--- src/rtl/ifetch_pkg.sv ---
`default_nettype none
// ============================================================================
// Package    : ifetch_pkg
// Description: Shared types and constants for the wb_ifetch instruction
//              prefetcher: fetch FSM state encoding, Wishbone byte-select
//              constant and bus timeout length.
// Revision   : 1.0 - initial release
// ============================================================================
package ifetch_pkg;

  typedef enum logic [1:0] {
    IDLE  = 2'd0,
    BUS   = 2'd1,
    FLUSH = 2'd2,
    ERR   = 2'd3
  } ifetch_state_e;

  localparam logic [1:0] WB_SEL_ALL     = 2'b11;
  localparam int         TIMEOUT_CYCLES = 16;

endpackage : ifetch_pkg
`default_nettype wire

--- src/rtl/ifetch_fifo.sv ---
`default_nettype none
// ============================================================================
// Module     : ifetch_fifo
// Description: Prefetch FIFO holding {pc, insn} entries. Registered storage
//              and pointers; head_o reads the oldest entry directly from the
//              storage registers. clear_i empties the FIFO and wins over
//              push/pop. Push when full and pop when empty are ignored.
// Ports      : clk_i, rst_i (async, active-high)
//              push_i/data_i  - write one entry
//              pop_i          - drop the head entry
//              clear_i        - discard all entries
//              head_o         - oldest entry
//              count_o        - number of stored entries (0..DEPTH)
//              full_o/empty_o - occupancy flags
// Revision   : 1.0 - initial release
// ============================================================================
module ifetch_fifo #(
  parameter int DEPTH = 4,
  parameter int WIDTH = 64
) (
  input  logic                     clk_i,
  input  logic                     rst_i,
  input  logic                     push_i,
  input  logic                     pop_i,
  input  logic                     clear_i,
  input  logic [WIDTH-1:0]         data_i,
  output logic [WIDTH-1:0]         head_o,
  output logic [$clog2(DEPTH):0]   count_o,
  output logic                     full_o,
  output logic                     empty_o
);

  localparam int                 PTR_W   = $clog2(DEPTH);
  localparam logic [PTR_W:0]     DEPTH_C = (PTR_W + 1)'(DEPTH);

  logic [WIDTH-1:0] mem_q [DEPTH];
  logic [WIDTH-1:0] mem_d [DEPTH];
  logic [PTR_W-1:0] wr_ptr_q, wr_ptr_d;
  logic [PTR_W-1:0] rd_ptr_q, rd_ptr_d;
  logic [PTR_W:0]   count_q, count_d;
  logic             do_push, do_pop;

  assign full_o  = (count_q == DEPTH_C);
  assign empty_o = (count_q == '0);
  assign count_o = count_q;
  assign head_o  = mem_q[rd_ptr_q];

  assign do_push = push_i & ~full_o;
  assign do_pop  = pop_i & ~empty_o;

  always_comb begin
    mem_d    = mem_q;
    wr_ptr_d = wr_ptr_q;
    rd_ptr_d = rd_ptr_q;
    count_d  = count_q;
    if (clear_i) begin
      wr_ptr_d = '0;
      rd_ptr_d = '0;
      count_d  = '0;
    end else begin
      if (do_push) begin
        mem_d[wr_ptr_q] = data_i;
        wr_ptr_d        = wr_ptr_q + PTR_W'(1);
      end
      if (do_pop) begin
        rd_ptr_d = rd_ptr_q + PTR_W'(1);
      end
      case ({do_push, do_pop})
        2'b10:   count_d = count_q + (PTR_W + 1)'(1);
        2'b01:   count_d = count_q - (PTR_W + 1)'(1);
        default: count_d = count_q;
      endcase
    end
  end

  always_ff @(posedge clk_i or posedge rst_i) begin
    if (rst_i) begin
      mem_q    <= '{default: '0};
      wr_ptr_q <= '0;
      rd_ptr_q <= '0;
      count_q  <= '0;
    end else begin
      mem_q    <= mem_d;
      wr_ptr_q <= wr_ptr_d;
      rd_ptr_q <= rd_ptr_d;
      count_q  <= count_d;
    end
  end

endmodule : ifetch_fifo
`default_nettype wire

--- src/rtl/wb_ifetch.sv ---
`default_nettype none
// ============================================================================
// Module     : wb_ifetch
// Description: Wishbone instruction prefetcher. Reads sequential words into a
//              DEPTH-entry FIFO and presents the head as insn_o/pc_o. A flush
//              discards all prefetched words and restarts at branch_target_i.
// Ports      : clk_i, rst_i (async, active-high)
//              wb_*            - Wishbone read master (cyc == stb)
//              flush_i         - discard FIFO, restart at branch_target_i
//              insn_o/pc_o     - head instruction and its address
//              valid_o/ready_i - consumer handshake
//              err_o           - bus timeout flag
// Config     : define WB_IFETCH_TIMEOUT_EN to enable the bus timeout: after
//              TIMEOUT_CYCLES bus cycles with no ack the fetcher parks in ERR
//              with err_o high until flush_i. Without it err_o is tied 0.
// Revision   : 1.0 - initial release
// ============================================================================
module wb_ifetch #(
  parameter logic [31:0] RESET_PC = 32'h0000_1000,
  parameter int          DEPTH    = 4
) (
  input  logic        clk_i,
  input  logic        rst_i,
  output logic [31:0] wb_adr_o,
  input  logic [31:0] wb_dat_i,
  output logic [31:0] wb_dat_o,
  output logic        wb_we_o,
  output logic [1:0]  wb_sel_o,
  output logic        wb_tga_o,
  output logic        wb_cyc_o,
  output logic        wb_stb_o,
  input  logic        wb_ack_i,
  input  logic        flush_i,
  input  logic [31:0] branch_target_i,
  output logic [31:0] insn_o,
  output logic [31:0] pc_o,
  output logic        valid_o,
  input  logic        ready_i,
  output logic        err_o
);

  import ifetch_pkg::*;

  localparam int               CNT_W   = $clog2(DEPTH) + 1;
  localparam logic [CNT_W-1:0] DEPTH_C = CNT_W'(DEPTH);

  ifetch_state_e    state_q, state_d;
  logic [31:0]      fa_q, fa_d;
  logic [CNT_W-1:0] count;
  logic [CNT_W-1:0] cnt_after;
  logic [63:0]      head;
  logic             full, empty;
  logic             bus_req, push, pop;
  logic             unused_tgt_lsbs;

  assign unused_tgt_lsbs = ^branch_target_i[1:0];

  // Constant Wishbone outputs of a read-only master.
  assign wb_dat_o = 32'h0;
  assign wb_we_o  = 1'b0;
  assign wb_sel_o = WB_SEL_ALL;
  assign wb_tga_o = 1'b0;
  assign wb_adr_o = fa_q;
  assign wb_cyc_o = bus_req;
  assign wb_stb_o = bus_req;

  assign valid_o  = ~empty;
  assign insn_o   = head[31:0];
  assign pc_o     = head[63:32];

  // Occupancy after this cycle's push/pop; decides whether BUS continues.
  assign cnt_after = count + CNT_W'(push) - CNT_W'(pop);

  ifetch_fifo #(
    .DEPTH (DEPTH),
    .WIDTH (64)
  ) u_fifo (
    .clk_i   (clk_i),
    .rst_i   (rst_i),
    .push_i  (push),
    .pop_i   (pop),
    .clear_i (flush_i),
    .data_i  ({fa_q, wb_dat_i}),
    .head_o  (head),
    .count_o (count),
    .full_o  (full),
    .empty_o (empty)
  );

`ifdef WB_IFETCH_TIMEOUT_EN
  localparam int             TMO_W    = $clog2(TIMEOUT_CYCLES);
  localparam logic [TMO_W-1:0] TMO_LAST = TMO_W'(TIMEOUT_CYCLES - 1);

  logic [TMO_W-1:0] tmo_q, tmo_d;

  // Counts consecutive unacknowledged BUS cycles; cleared anywhere else.
  always_comb begin
    tmo_d = '0;
    if (state_q == BUS && !wb_ack_i && !flush_i) begin
      tmo_d = tmo_q + TMO_W'(1);
    end
  end

  always_ff @(posedge clk_i or posedge rst_i) begin
    if (rst_i) begin
      tmo_q <= '0;
    end else begin
      tmo_q <= tmo_d;
    end
  end
`endif

  // State register and fetch address register.
  always_ff @(posedge clk_i or posedge rst_i) begin
    if (rst_i) begin
      state_q <= IDLE;
      fa_q    <= RESET_PC;
    end else begin
      state_q <= state_d;
      fa_q    <= fa_d;
    end
  end

  // Next-state logic; flush overrides every other transition.
  always_comb begin
    state_d = state_q;
    case (state_q)
      IDLE: begin
        if (count < DEPTH_C) state_d = BUS;
      end
      BUS: begin
        if (wb_ack_i) begin
          state_d = (cnt_after < DEPTH_C) ? BUS : IDLE;
        end
`ifdef WB_IFETCH_TIMEOUT_EN
        else if (tmo_q == TMO_LAST) begin
          state_d = ERR;
        end
`endif
      end
      FLUSH:   state_d = BUS;
      ERR:     state_d = ERR;
      default: state_d = IDLE;
    endcase
    if (flush_i) state_d = FLUSH;
  end

  // Fetch address: reload on flush, advance by one word per accepted push.
  always_comb begin
    fa_d = fa_q;
    if (flush_i) begin
      fa_d = {branch_target_i[31:2], 2'b00};
    end else if (push) begin
      fa_d = fa_q + 32'd4;
    end
  end

  // Outputs decoded from the current state.
  always_comb begin
    bus_req = (state_q == BUS);
    push    = bus_req & wb_ack_i & ~flush_i & ~full;
    pop     = valid_o & ready_i & ~flush_i;
  end

`ifdef WB_IFETCH_TIMEOUT_EN
  assign err_o = (state_q == ERR);
`else
  assign err_o = 1'b0;
`endif

endmodule : wb_ifetch
`default_nettype wire

--- config.mk ---
export PLATFORM = asap7
export DESIGN_NAME = wb_ifetch
export DESIGN_NICKNAME = d
export VERILOG_FILES = /design/src/rtl/ifetch_pkg.sv /design/src/rtl/ifetch_fifo.sv /design/src/rtl/wb_ifetch.sv
export SDC_FILE = /design/constraint.sdc
export NUM_CORES = 1
export LEC_CHECK = 0
export ABC_AREA = 0
export ABC_CLOCK_PERIOD_IN_PS = 850
export BUFFER_PORTS_ARGS = -buffer_cell BUFx2_ASAP7_75t_R
export CORE_AREA = 2.5 2.5 24.1 20
export CORNER = BC
export CTS_BUF_LIST = BUFx2_ASAP7_75t_R BUFx4_ASAP7_75t_R BUFx8_ASAP7_75t_R
export DETAILED_ROUTE_END_ITERATION = 8
export DIE_AREA = 0 0 26.6 22.5
export GPL_TIMING_DRIVEN = 0
export MAX_ROUTING_LAYER = M5
export PLACE_DENSITY = 0.84
export SYNTH_ARGS = -nofsm -noshare
export SYNTH_HDL_FRONTEND = slang
export SYNTH_SLANG_ARGS = --single-unit
--- constraint.sdc ---
# times in ps, capacitances in fF
create_clock -name clk_i -period 850 [get_ports clk_i]
set_input_delay 0 -clock clk_i [delete_from_list [all_inputs] [get_ports clk_i]]
set_output_delay 0 -clock clk_i [all_outputs]
set_load 5 [all_outputs]
# Word-level counts from Yosys, hierarchy flattened
# Index checks and enable logic that the tools add are counted.
[classes]
addsub = 7
order_cmp = 5
n_eq_ne = 8
n_mux = 19
n_bitwise = 12
n_reduce_logical = 9
[ops]
columns = ["operator", "count"]
rows = [
  ["$bwmux 256", 1],
  ["$mux 64", 3],
  ["$bmux 64 s2", 1],
  ["$demux 64 s2", 1],
  ["$mux 32", 2],
  ["$add 32x3->32 const B", 1],
  ["$mux 2", 7],
  ["$pmux 2 s4", 1],
  ["$and 1x1->1", 7],
  ["$eq 2x2->1 const B", 3],
  ["$ge 3x3->1 const B", 2],
  ["$lt 3x3->1 const B", 2],
  ["$not 2->3", 2],
  ["$pmux 3 s2", 1],
  ["$reduce_bool 2->1", 3],
  ["$add 2x1->2 const B", 2],
  ["$eq 2x1->1 const B", 2],
  ["$reduce_and 2->1", 2],
  ["$add 3x1->3", 1],
  ["$add 3x1->3 const B", 1],
  ["$eq 3x3->1 const B", 1],
  ["$logic_not 3->1", 1],
  ["$lt 3x1->1 const B", 1],
  ["$mux 3", 1],
  ["other kinds (9)", 11],
]
[totals]
register_bits = 297
out_inout_bits = 136

# Longest topological paths before layout
# Gate-level depths: netlist of the first run.
[logic_depth]
depth_word = 11
ltp_mapped = 11
mapped_depth_nobuf = 9

# By module
# A second synthesis of the first run with hierarchy kept.
[unflattened]
cells_unflattened = 1795
hier_area_um2 = 239.418
[by_module_without_submodules]
columns = ["mod", "instances", "cells_per_inst", "area_each_um2", "seq_area_each_um2"]
rows = [
  ["ifetch_fifo", 1, 1521, 205.855, 99.698],
  ["wb_ifetch", 1, 274, 33.563, 12.131],
]

# Worst setup path before layout of the first run
# Ideal clock, no wire load.
[synth_timing]
kind = "reg2reg"
start = "register state_q[1]"
end = "register u_fifo.count_q[2] (netlist: u_fifo.count_o[2])"
t_arrival_ps = 228.6
setup_slack_ps = 606.8
path_stages_with_launch = 11
n_path_buf = 2
cell_sequence = "DFFASRHQNx1 INVx1 OR3x1 BUFx2 OA21x2 BUFx2 AND2x2 FAx1 OA211x2 OA21x2 OA21x2"
[synth_via]
elab_chain_cells = 8
word_cells_on_any_way = 10
cone_classes = "eq/ne: 3; mux: 2; bitwise: 4; reduce/logical: 1"
[synth_lines]
columns = ["element", "line", "text"]
rows = [
  ["from (decl)", "wb_ifetch.sv:47", "ifetch_state_e state_q, state_d;"],
  ["from (signal assigned)", "wb_ifetch.sv:119", "state_q <= state_d;"],
  ["$eq 2x1->1 *", "wb_ifetch.sv:160", "bus_req = (state_q == BUS);"],
  ["$and 1x1->1 * (3 in series)", "wb_ifetch.sv:161", "push = bus_req & wb_ack_i & ~flush_i & ~full;"],
  ["$and 1x1->1 *", "ifetch_fifo.sv:48", "assign do_push = push_i & ~full_o;"],
  ["$eq 2x1->1 / $eq 2x2->1 (equally long branches)", "ifetch_fifo.sv:68", "case ({do_push, do_pop})"],
  ["$pmux 3 s2", "ifetch_fifo.sv:68", ""],
  ["$mux 3", "ifetch_fifo.sv:56", "if (clear_i) begin"],
  ["to (signal assigned)", "ifetch_fifo.sv:86", "count_q <= count_d;"],
  ["to (decl)", "ifetch_fifo.sv:40", "logic [PTR_W:0] count_q, count_d;"],
]
# Every way passes the cells marked *; elsewhere a longest branch is shown, timed or not.
# A chain may end at the register's enable or synchronous reset.

# Worst setup path in the final report of the first run
[layout_timing]
start = "register u_fifo.count_q[0] (netlist: u_fifo.count_o[0])"
end = "register u_fifo.count_q[2] (netlist: u_fifo.count_o[2])"
[layout_via]
elab_chain_cells = 8
word_cells_on_any_way = 16
cone_classes = "add/sub: 2; eq/ne: 3; mux: 2; bitwise: 7; reduce/logical: 2"
[layout_lines]
columns = ["element", "line", "text"]
rows = [
  ["$logic_not 3->1", "ifetch_fifo.sv:44", "assign empty_o = (count_q == '0);"],
  ["$not 1->1", "ifetch_fifo.sv:49, wb_ifetch.sv:67", ""],
  ["$and 1x1->1 (2 in series)", "wb_ifetch.sv:162", "pop = valid_o & ready_i & ~flush_i;"],
  ["$and 1x1->1", "ifetch_fifo.sv:49", "assign do_pop = pop_i & ~empty_o;"],
  ["$eq 2x1->1 / $eq 2x2->1 (equally long branches)", "ifetch_fifo.sv:68", ""],
  ["$pmux 3 s2", "ifetch_fifo.sv:68", ""],
  ["$mux 3", "ifetch_fifo.sv:56", ""],
]
# Parallel ways exist; a longest one is shown, timed or not.

==> impl_metrics.toml, run 1 <==
[timing]
period_share_pct = 32.2
max_freq_mhz = 3660
rsz0062_at_grt = "no"
tightest_slew_ps = 101
fin_ws_ps = 577
finalSetupViolations = 0
fin_setup_tns_ps = 0
hold_slack_ps = 3.62
min_period_ps = 273
max-slew-margin-rel_pct = 68.4
drv_slew = 0
final_hold_viol_count = 0
finalClockSkew_ps = 4.87

[cts]
clk_latency_ps = 63
cts_buffers = 34
cts.clk_slew.worst_paths_ps = 12
cts_tree = "built"
clock_sinks = 287
clockBufferDepth = 3
htreeDepth = 2
cts_root_buffer = "BUFx8"
postCtsSetupBuffers = 0

[layout]
drive_gt1_share_pct = 42.4
layout.nets = 2508
area_delta_synth_final_pct = 27.3
finalNonFillerCells = 2586
design_area_um2 = 286
antennaDiodeCount = 0
finalCoreUtilization_pct = 76.8

[logic_synthesis]
yosysWarnings = 1
yosysMostFrequentCell = "NAND2x1"
ys_seq_area_share_pct = 48.5
async_flop_share_pct = 100
synth.area.top_cells = "DFFASRHQNx1 48%, NAND2x1 12%, OA21x2 12%"
yosysTopAreaCellShare_pct = 48.5
synth.distinct_cells = 31
syn_area_um2 = 224
netlist_instances = 1613
synth_flop_cell = "DFFASRHQNx1"
ys_ff_latch = 287
yosys.area.top_type = "DFFASRHQNx1"
syn_area_per_cell_um2 = 0.139
synthTopCellsByCount = "317 x NAND2x1, 287 x DFFASRHQNx1, 255 x OA21x2"

[place]
post-dp-hpwl_um = 4160
numPlacedInstances = 2232
post_dp_cell_area_um2 = 256
port_buffers = 160
place_ws_ps = 588
routabilityCongestion = 0.642

[pwr]
p_leak_nw = 165
p_switching_mw = 0.815
swShare_pct = 39.4
powerDensity_nw_per_um2 = 7240
pwr-share-seq_pct = 30.5
clkPwrFrac_pct = 20.4
p_total_mw = 2.07
p_int_mw = 1.25
irDropWorstVdd_uv = 4550
pwr-share-comb_pct = 49.1

[detailed_routing]
vias = 18500
drt-initial-drc-count = 446
viasPerCell = 7.15
wl_m4_um = 1070
wl_per_cell_um = 2.39
dr_wl_m3_um = 3000
m2_length_um = 1870
drc = 0
antenna_left = 0
routed_wl_um = 6190
drtPass1Iterations = 6

[setup_path]
worstPathRequired_ps = 900
critPathCaptureType = "flop"
path_class = "reg -> reg"
startpoint_type = "flop"
crit_path_max_fanout = 10
cp_data_arrival_time_ps = 323

[global_routing]
grt_max_degree = 62
grt.total_usage_pct = 15.7
grt_overflow = 0
grt_pass1_wl_um = 9390
grt_pass1_vias = 16700

[die]
core_um2 = 372
die-area_um2 = 599
fp-row-count = 64
die_h_um = 22.5
io_pins = 205
initial_core_util_pct = 60.3
die_x_um = 26.6

[worst_hold_path]
hold_class = "in -> reg"

[run_status]
status = "finished, final reports clean"

[flow_run]
max-cap-violations = 0
-- timing repair --
item                                   in CTS  in global routing
endpoints found under the hold margin     341                  0
resized for setup                           0                  0
hold buffers                              298                  0
-- power groups by stage --
stage                     logic [mW]  registers (mW)  clock network, mW
after detailed placement       0.967           0.639                  0
after floorplan                0.741           0.650                  0
after global placement         0.956           0.662                  0
after global routing            1.05           0.634              0.438
after CTS                       1.01           0.630              0.420
final                           1.02           0.631              0.423
-- cells by family after synthesis --
family | count (synthesis) | share of synthesized area, %
AO/OA/AOI/OAI | 514 | 23.5
AND/OR/NAND/NOR | 481 | 19.1
buffers and inverters | 324 | 8.51
flip-flops | 287 | 48.5
XOR/XNOR | 4 | 0.286
other | 2 | 0.0390
adder cells (fa/ha/maj) | 1 | 0.0909
-- registers in the layout, indices dropped and copies added (netlist names) --
| register | flops |
|---|---|
| state_q | 2 |
| u_fifo.count_o | 3 |
| u_fifo.mem_q | 248 |
| u_fifo.rd_ptr_q | 2 |
| u_fifo.wr_ptr_q | 2 |
| wb_adr_o | 30 |
-- final timing paths --
path | start | to | slack [ps] | depth (start not counted)
max in group asynchronous | rst_i | u_fifo.mem_q[6]$_DFFE_PP0P_ | 740 | 8
min reg2reg | u_fifo.mem_q[252]$_DFFE_PP0P_ | u_fifo.mem_q[252]$_DFFE_PP0P_ | 48 | 2
min in group asynchronous | rst_i | u_fifo.mem_q[156]$_DFFE_PP0P_ | 8 | 7
max | u_fifo.count_o[0]$_DFFE_PP0P_ | u_fifo.count_o[2]$_DFFE_PP0P_ | 577 | 10
max reg2reg | u_fifo.count_o[0]$_DFFE_PP0P_ | u_fifo.count_o[2]$_DFFE_PP0P_ | 577 | 10
min | branch_target_i[14] | wb_adr_o[14]$_DFFE_PP0P_ | 4 | 6
-- layout make-up --
| cell class | instances | area (um^2) |
|---|---|---|
| tie cells | 328 | 14.3 |
| repair buffers | 463 | 35.0 |
| fillers | 1709 | 86.5 |
| multi-input cells | 1000 | 96.5 |
| clock buffers | 51 | 8.00 |
| plain buffers | 154 | 11.7 |
| inverters | 170 | 7.46 |
| well taps | 128 | 3.73 |
| flip-flops and latches | 287 | 109 |
| clock inverters | 5 | 0.350 |
-- critical path, cell delays in order (launching register included) --
cell         delay [ps]
DFFASRHQNx1          56
NAND2x1              20
NOR2x1               21
OA21x2               25
BUFx2                27
AND2x2               20
FAx1                 16
INVx1                10
AND4x1               27
OA21x2               19
OA21x2               15
-- metal layers --
layer  share of wire [%]  global-route usage [%]  vias up
M7                     0                       -        -
M3                    49                    24.4     1823
M6                     0                       -        0
M1                     -                       -     6586
M4                    17                    3.92      221
M2                    30                    27.9     9864
M5                   3.9                    2.79        0
-- cell usage in the layout, fill, tap and decap left out --
cell type      n
AOI21x1        3
NAND2x1      317
INVx3          2
AND2x2        17
AO21x1       150
OAI21x1        1
TIELOx1       39
AO221x1       15
TIEHIx1      289
BUFx3         30
OR3x2          2
OR4x1          8
NOR3x1         4
OA21x2       255
NOR2x1        73
BUFx16f        5
INVx2          3
AND3x1        12
OA211x2       74
AOI211x1       3
OR2x2         14
OR5x1          5
DFFASRHQNx1  287
INVx1        169
AO32x1        10
OR3x1         17
INVx5          1
OA31x2         2
XNOR2x2        4
AO22x1         1
AND4x1         9
BUFx8         42
FAx1           1
NAND3x1        1
BUFx2        591
AND5x1         2
No activity file was read; power rests on OpenSTA's default activity.
==> run 2: changes to the inputs <==
- ABC_AREA: 0 -> 1
- ABC_CLOCK_PERIOD_IN_PS: 850 -> 250
- CORE_AREA: 2.5 2.5 24.1 20 -> 2.5 2.5 25 20.7
- DIE_AREA: 0 0 26.6 22.5 -> 0 0 27.5 23.2
- PLACE_DENSITY: 0.84 -> 0.8
- clock period: 850 -> 250 ps (I/O delays scaled with it)
==> impl_metrics.toml, run 2 <==
[timing]
max_freq_mhz = 4100
finalSetupViolations = 0
period_share_pct = 97.6
tightest_slew_ps = 260
min_period_ps = 244
rsz0062_at_grt = "yes"
final_hold_viol_count = 0
max-slew-margin-rel_pct = 18.6
finalClockSkew_ps = 5.19
drv_slew = 0

[global_routing]
grt_pass1_wl_um = 9030
grt_pass1_vias = 16000
grt_overflow = 0
grt.total_usage_pct = 14.2
grt_max_degree = 97

[logic_synthesis]
yosys.area.top_type = "DFFASRHQNx1"
yosysWarnings = 1
netlist_instances = 1496
ys_ff_latch = 287
syn_area_um2 = 220
synth.area.top_cells = "DFFASRHQNx1 50%, NAND2x1 13%, OA21x2 12%"
ys_seq_area_share_pct = 49.5
async_flop_share_pct = 100
yosysTopAreaCellShare_pct = 49.5
yosysMostFrequentCell = "NAND2x1"
synth.distinct_cells = 34
synth_flop_cell = "DFFASRHQNx1"
synthTopCellsByCount = "333 x NAND2x1, 287 x DFFASRHQNx1, 276 x AO21x1"
syn_area_per_cell_um2 = 0.147

[flow_run]
max-cap-violations = 0

[setup_path]
cp_data_arrival_time_ps = 296
worstPathRequired_ps = 302
path_class = "reg -> reg"
critPathCaptureType = "flop"
startpoint_type = "flop"
crit_path_max_fanout = 8

[cts]
cts_tree = "built"
cts_buffers = 31
clock_sinks = 287
cts_root_buffer = "BUFx8"
clk_latency_ps = 66
clockBufferDepth = 3
htreeDepth = 1
cts.clk_slew.worst_paths_ps = 13

[die]
die-area_um2 = 638
io_pins = 205
initial_core_util_pct = 55.0
fp-row-count = 66
core_um2 = 399
die_x_um = 27.5
die_h_um = 23.2

[layout]
top_register = "u_fifo.mem_q"
n_fill_cell = 1877
drive_gt1_share_pct = 41.5
finalNonFillerCells = 2489
largest_register_ffs = 248
antennaDiodeCount = 0
finalCoreUtilization_pct = 70.7
final_common_cell = "BUFx2"
area_delta_synth_final_pct = 28.6
ff_latch_area_um2 = 109
multiInputGateArea_um2 = 97.1
layout.nets = 2407
layout_common_cells = "586 x BUFx2, 333 x NAND2x1, 289 x TIEHIx1"

[worst_hold_path]
hold_class = "in -> reg"

[place]
numPlacedInstances = 2117
port_buffers = 160
post-dp-hpwl_um = 4000
routabilityCongestion = 0.638

[detailed_routing]
viasPerCell = 7.18
drtPass1Iterations = 4
drt-initial-drc-count = 388
vias = 17900
drc = 0
antenna_left = 0
routed_wl_um = 5970
wl_per_cell_um = 2.40

[pwr]
p_leak_nw = 162
irDropWorstVdd_uv = 6720
powerDensity_nw_per_um2 = 24800

[run_status]
status = "finished, final reports clean"
-- run 2: path summary, 6_finish.rpt --
path / from / endpoint / slack, ps / cells after the start
max: wb_adr_o[7]$_DFFE_PP0P_ / wb_adr_o[30]$_DFFE_PP0P_ / 6 / 7
min: wb_dat_i[26] / u_fifo.mem_q[218]$_DFFE_PP0P_ / 3 / 6
max in group asynchronous: rst_i / wb_adr_o[12]$_DFFE_PP1P_ / 74 / 10
min in group asynchronous: rst_i / u_fifo.mem_q[134]$_DFFE_PP0P_ / 18 / 8
min reg2reg: u_fifo.mem_q[131]$_DFFE_PP0P_ / u_fifo.mem_q[131]$_DFFE_PP0P_ / 48 / 2
max reg2reg: wb_adr_o[7]$_DFFE_PP0P_ / wb_adr_o[30]$_DFFE_PP0P_ / 6 / 7
-- run 2: routing by layer --
layer,vias to the layer above,track usage (%),share of wire [%],wire (um)
M1,6319,-,-,-
M2,9690,26.1,33,1950
M3,1652,21.8,47,2830
M4,206,2.99,16,951
M5,0,2.33,4.0,236
M6,0,-,0,0
M7,-,-,0,0
-- run 2: power by group --
part,switching (mW),internal (mW)
sequential,0.258,2.11
combinational,1.75,1.53
clock,0.602,0.747
total,2.61,4.39
-- run 2: critical path, stage by stage, from the launching register on --
cell         delay [ps]
DFFASRHQNx1          54
INVx2                21
NAND3x1              25
NOR3x1               32
NAND3x1              36
XOR2x2               31
AO21x1               12
BUFx2                13
-- run 2: timing repair --
item | CTS | global route
setup buffers | 1 | 3
hold endpoints to repair | 298 | 0
hold buffers | 315 | 0
gates resized for setup | 15 | 25
endpoints found under the setup margin | 74 | 93
-- run 2: area by class of cell --
cell class / count / share of cell area (%)
Timing Repair Buffer: 482 / 12.7
Sequential cell: 287 / 38.5
Buffer: 148 / 4.36
Inverter: 49 / 0.821
Clock buffer: 50 / 2.66
Tap cell: 132 / 1.36
Multi-Input combinational cell: 1010 / 34.4
Clock inverter: 3 / 0.0620
Tie cell: 328 / 5.08
-- run 2: cell families (layout without fill, tap and decap cells) --
family                   Yosys count  count (layout)  share of synthesized area (%)
XOR/XNOR                          13              13                          0.949
other                              2             328                         0.0398
buffers and inverters            197             732                           6.29
AO/OA/AOI/OAI                    587             587                           26.1
adder cells (fa/ha/maj)            1               1                         0.0929
flip-flops                       287             287                           49.5
AND/OR/NAND/NOR                  409             409                           17.0
-- run 2: stage by stage --
stage | total power, mW | setup TNS (ps) | setup WS [ps] | cell area [um^2] | hold WS (ps)
after global routing | 7.20 | -23.4 | -2.77 | 282 | 1.10
after global placement | 5.44 | -49.7 | -41.5 | 249 | 14.8
after floorplan | 4.81 | 0 | 4.85 | 234 | 1.44
final | 7.00 | 0 | 6.00 | 282 | 3.14
after detailed placement | 5.45 | -11.3 | -11.3 | 250 | 14.9
after CTS | 6.96 | 0 | 0.899 | 281 | 0.316
==> run 3: changes to the inputs <==
==> constraint.sdc (replaced) <==
# times in ps, capacitances in fF
create_clock -name clk_i -period 250 [get_ports clk_i]
set_input_delay 25 -clock clk_i [delete_from_list [all_inputs] [get_ports clk_i]]
set_output_delay 25 -clock clk_i [all_outputs]
set_load 5 [all_outputs]
==> impl_metrics.toml, run 3 (synthesis results as in run 2) <==
[run_status]
status = "complete, but fails checks"
violations = "negative setup slack"

[flow_run]
max-cap-violations = 0

[detailed_routing]
drtPass1Iterations = 4
dr_wl_m3_um = 2710
drt-initial-drc-count = 493
m2_length_um = 1940
routed_wl_um = 5820
wl_per_cell_um = 2.47
viasPerCell = 7.29
antenna_left = 0
wl_m4_um = 927
drc = 0
vias = 17200

[layout]
layout.nets = 2273
final_common_cell = "BUFx2"
area_delta_synth_final_pct = 25.6
layout_common_cells = "373 x BUFx2, 333 x NAND2x1, 289 x TIEHIx1"
design_area_um2 = 276
antennaDiodeCount = 0
finalNonFillerCells = 2355
top_register = "u_fifo.mem_q"
largest_register_ffs = 248
drive_gt1_share_pct = 38.0

[timing]
fin_ws_ps = -5.56
finalSetupViolations = 41
drv_slew = 0
tightest_slew_ps = 234
max-slew-margin-rel_pct = 26.9
period_share_pct = 102
final_hold_viol_count = 0
rsz0062_at_grt = "yes"
min_period_ps = 256
max_freq_mhz = 3910
finalClockSkew_ps = 5.23

[worst_hold_path]
hold_path_end = "u_fifo.mem_q[84]$_DFFE_PP0P_"
min-delay-start = "wb_dat_i[20]"
whs_path_depth = 4
hold_class = "in -> reg"

[setup_path]
worstPathRequired_ps = 225
path_cells = "BUFx6f > BUFx2 > AO21x1 > AO21x1 > NAND2x1 > BUFx3"
critPathCaptureType = "output pin"
r2r_cells = 10
max_stage_delay_ps = 46
r2r_slack_ps = 10
r2r-end = "u_fifo.mem_q[159]$_DFFE_PP0P_"
crit_path_max_fanout = 10
slowest_stage = "DFFASRHQNx1"
cp_data_arrival_time_ps = 231
crit_top_cell = "AO21x1"
startpoint_type = "flop"
path_class = "reg -> out"
crit_family = "buffers and inverters"
crit_buf_inv = 3
reg2reg_from = "state_q[0]$_DFFE_PP0P_"

[place]
place_ws_ps = -11.3
routabilityCongestion = 0.638
post_dp_cell_area_um2 = 250
port_buffers = 160
post-dp-hpwl_um = 4000
numPlacedInstances = 2117

[pwr]
irDropWorstVdd_uv = 7200
p_total_mw = 7.10
p_leak_nw = 162
pwr-share-seq_pct = 33.3
clkPwrFrac_pct = 19.0
p_switching_mw = 2.62
swShare_pct = 36.9
p_int_mw = 4.48
powerDensity_nw_per_um2 = 25700
pwr-share-comb_pct = 47.7

[cts]
cts_tree = "built"
cts.clk_slew.worst_paths_ps = 13
cts_buffers = 31
cts_root_buffer = "BUFx8"
clock_sinks = 287
clockBufferDepth = 3
htreeDepth = 1
clk_latency_ps = 66

[die]
core_um2 = 399
fp-row-count = 66
initial_core_util_pct = 55.0
die-area_um2 = 638
die_h_um = 23.2
die_x_um = 27.5
io_pins = 205

[global_routing]
grt_pass1_wl_um = 8770
grt_pass1_vias = 15300
grt_overflow = 0
grt.total_usage_pct = 13.9
grt_max_degree = 97
run 3: how the worst max path moves through the flow:
| stage | from | endpoint | cells past startpoint |
|---|---|---|---|
| floorplan | u_fifo.count_o[2]$_DFFE_PP0P_ | u_fifo.count_o[2]$_DFFE_PP0P_ | 9 |
| detailed placement | u_fifo.count_o[2]$_DFFE_PP0P_ | u_fifo.count_o[2]$_DFFE_PP0P_ | 9 |
| CTS | u_fifo.rd_ptr_q[0]$_DFFE_PP0P_ | pc_o[26] | 7 |
| global placement | rst_i | wb_adr_o[12]$_DFFE_PP1P_ | 2 |
| finish | u_fifo.rd_ptr_q[0]$_DFFE_PP0P_ | pc_o[30] | 6 |
| global route | u_fifo.rd_ptr_q[0]$_DFFE_PP0P_ | pc_o[30] | 6 |
run 3: stage by stage:
| stage | setup TNS, ps | util (%) | hold WS [ps] |
|---|---|---|---|
| after floorplan | 0 | - | 26.4 |
| after global routing | -659 | 69.1 | 0.130 |
| final | -77.3 | 69.1 | 4.41 |
| after global placement | -74.7 | 62.5 | 39.8 |
| after detailed placement | -11.3 | 62.7 | 39.9 |
| after CTS | -251 | 68.8 | 0.611 |
run 3: cell type report:
| type | count | area [um^2] |
|---|---|---|
| buffer | 148 | 14.0 |
| sequential | 287 | 109 |
| tap | 132 | 3.85 |
| tie | 328 | 14.3 |
| clock buffer | 50 | 7.52 |
| fill | 1931 | 123 |
| timing repair inverter | 1 | 0.117 |
| clock inverter | 3 | 0.175 |
| multi-input combinational | 1010 | 97.1 |
| inverter | 49 | 2.43 |
| timing repair buffer | 347 | 27.5 |
run 3: tightest hold or removal path, delay by kind of cell:
family	cells	cell delay, ps
AOI/OAI and AO/OA	1	17
buffers and inverters	3	39
run 3: routing by layer:
metal	part of all wire (%)	global-route usage (%)	vias up
M1	-	-	6051
M4	16	3.04	196
M5	4.2	2.44	0
M2	33	25.8	9399
M6	0	-	0
M3	47	20.8	1526
M7	0	-	-
run 3: power groups by stage:
stage	Clock (mW)	Combinational (mW)	Sequential, mW
after floorplan	0	2.42	2.38
after global placement	0	3.03	2.41
after detailed placement	0	3.05	2.40
after CTS	1.35	3.34	2.36
after global routing	1.41	3.51	2.38
final	1.35	3.39	2.37
run 3: repair_timing:
item	CTS	global route
endpoints found under the hold margin	225	4
gates cloned	5	1
gates resized for setup	145	25
pin swaps	6	1
setup endpoints to repair	74	81
setup buffers	3	1
hold buffers	173	2
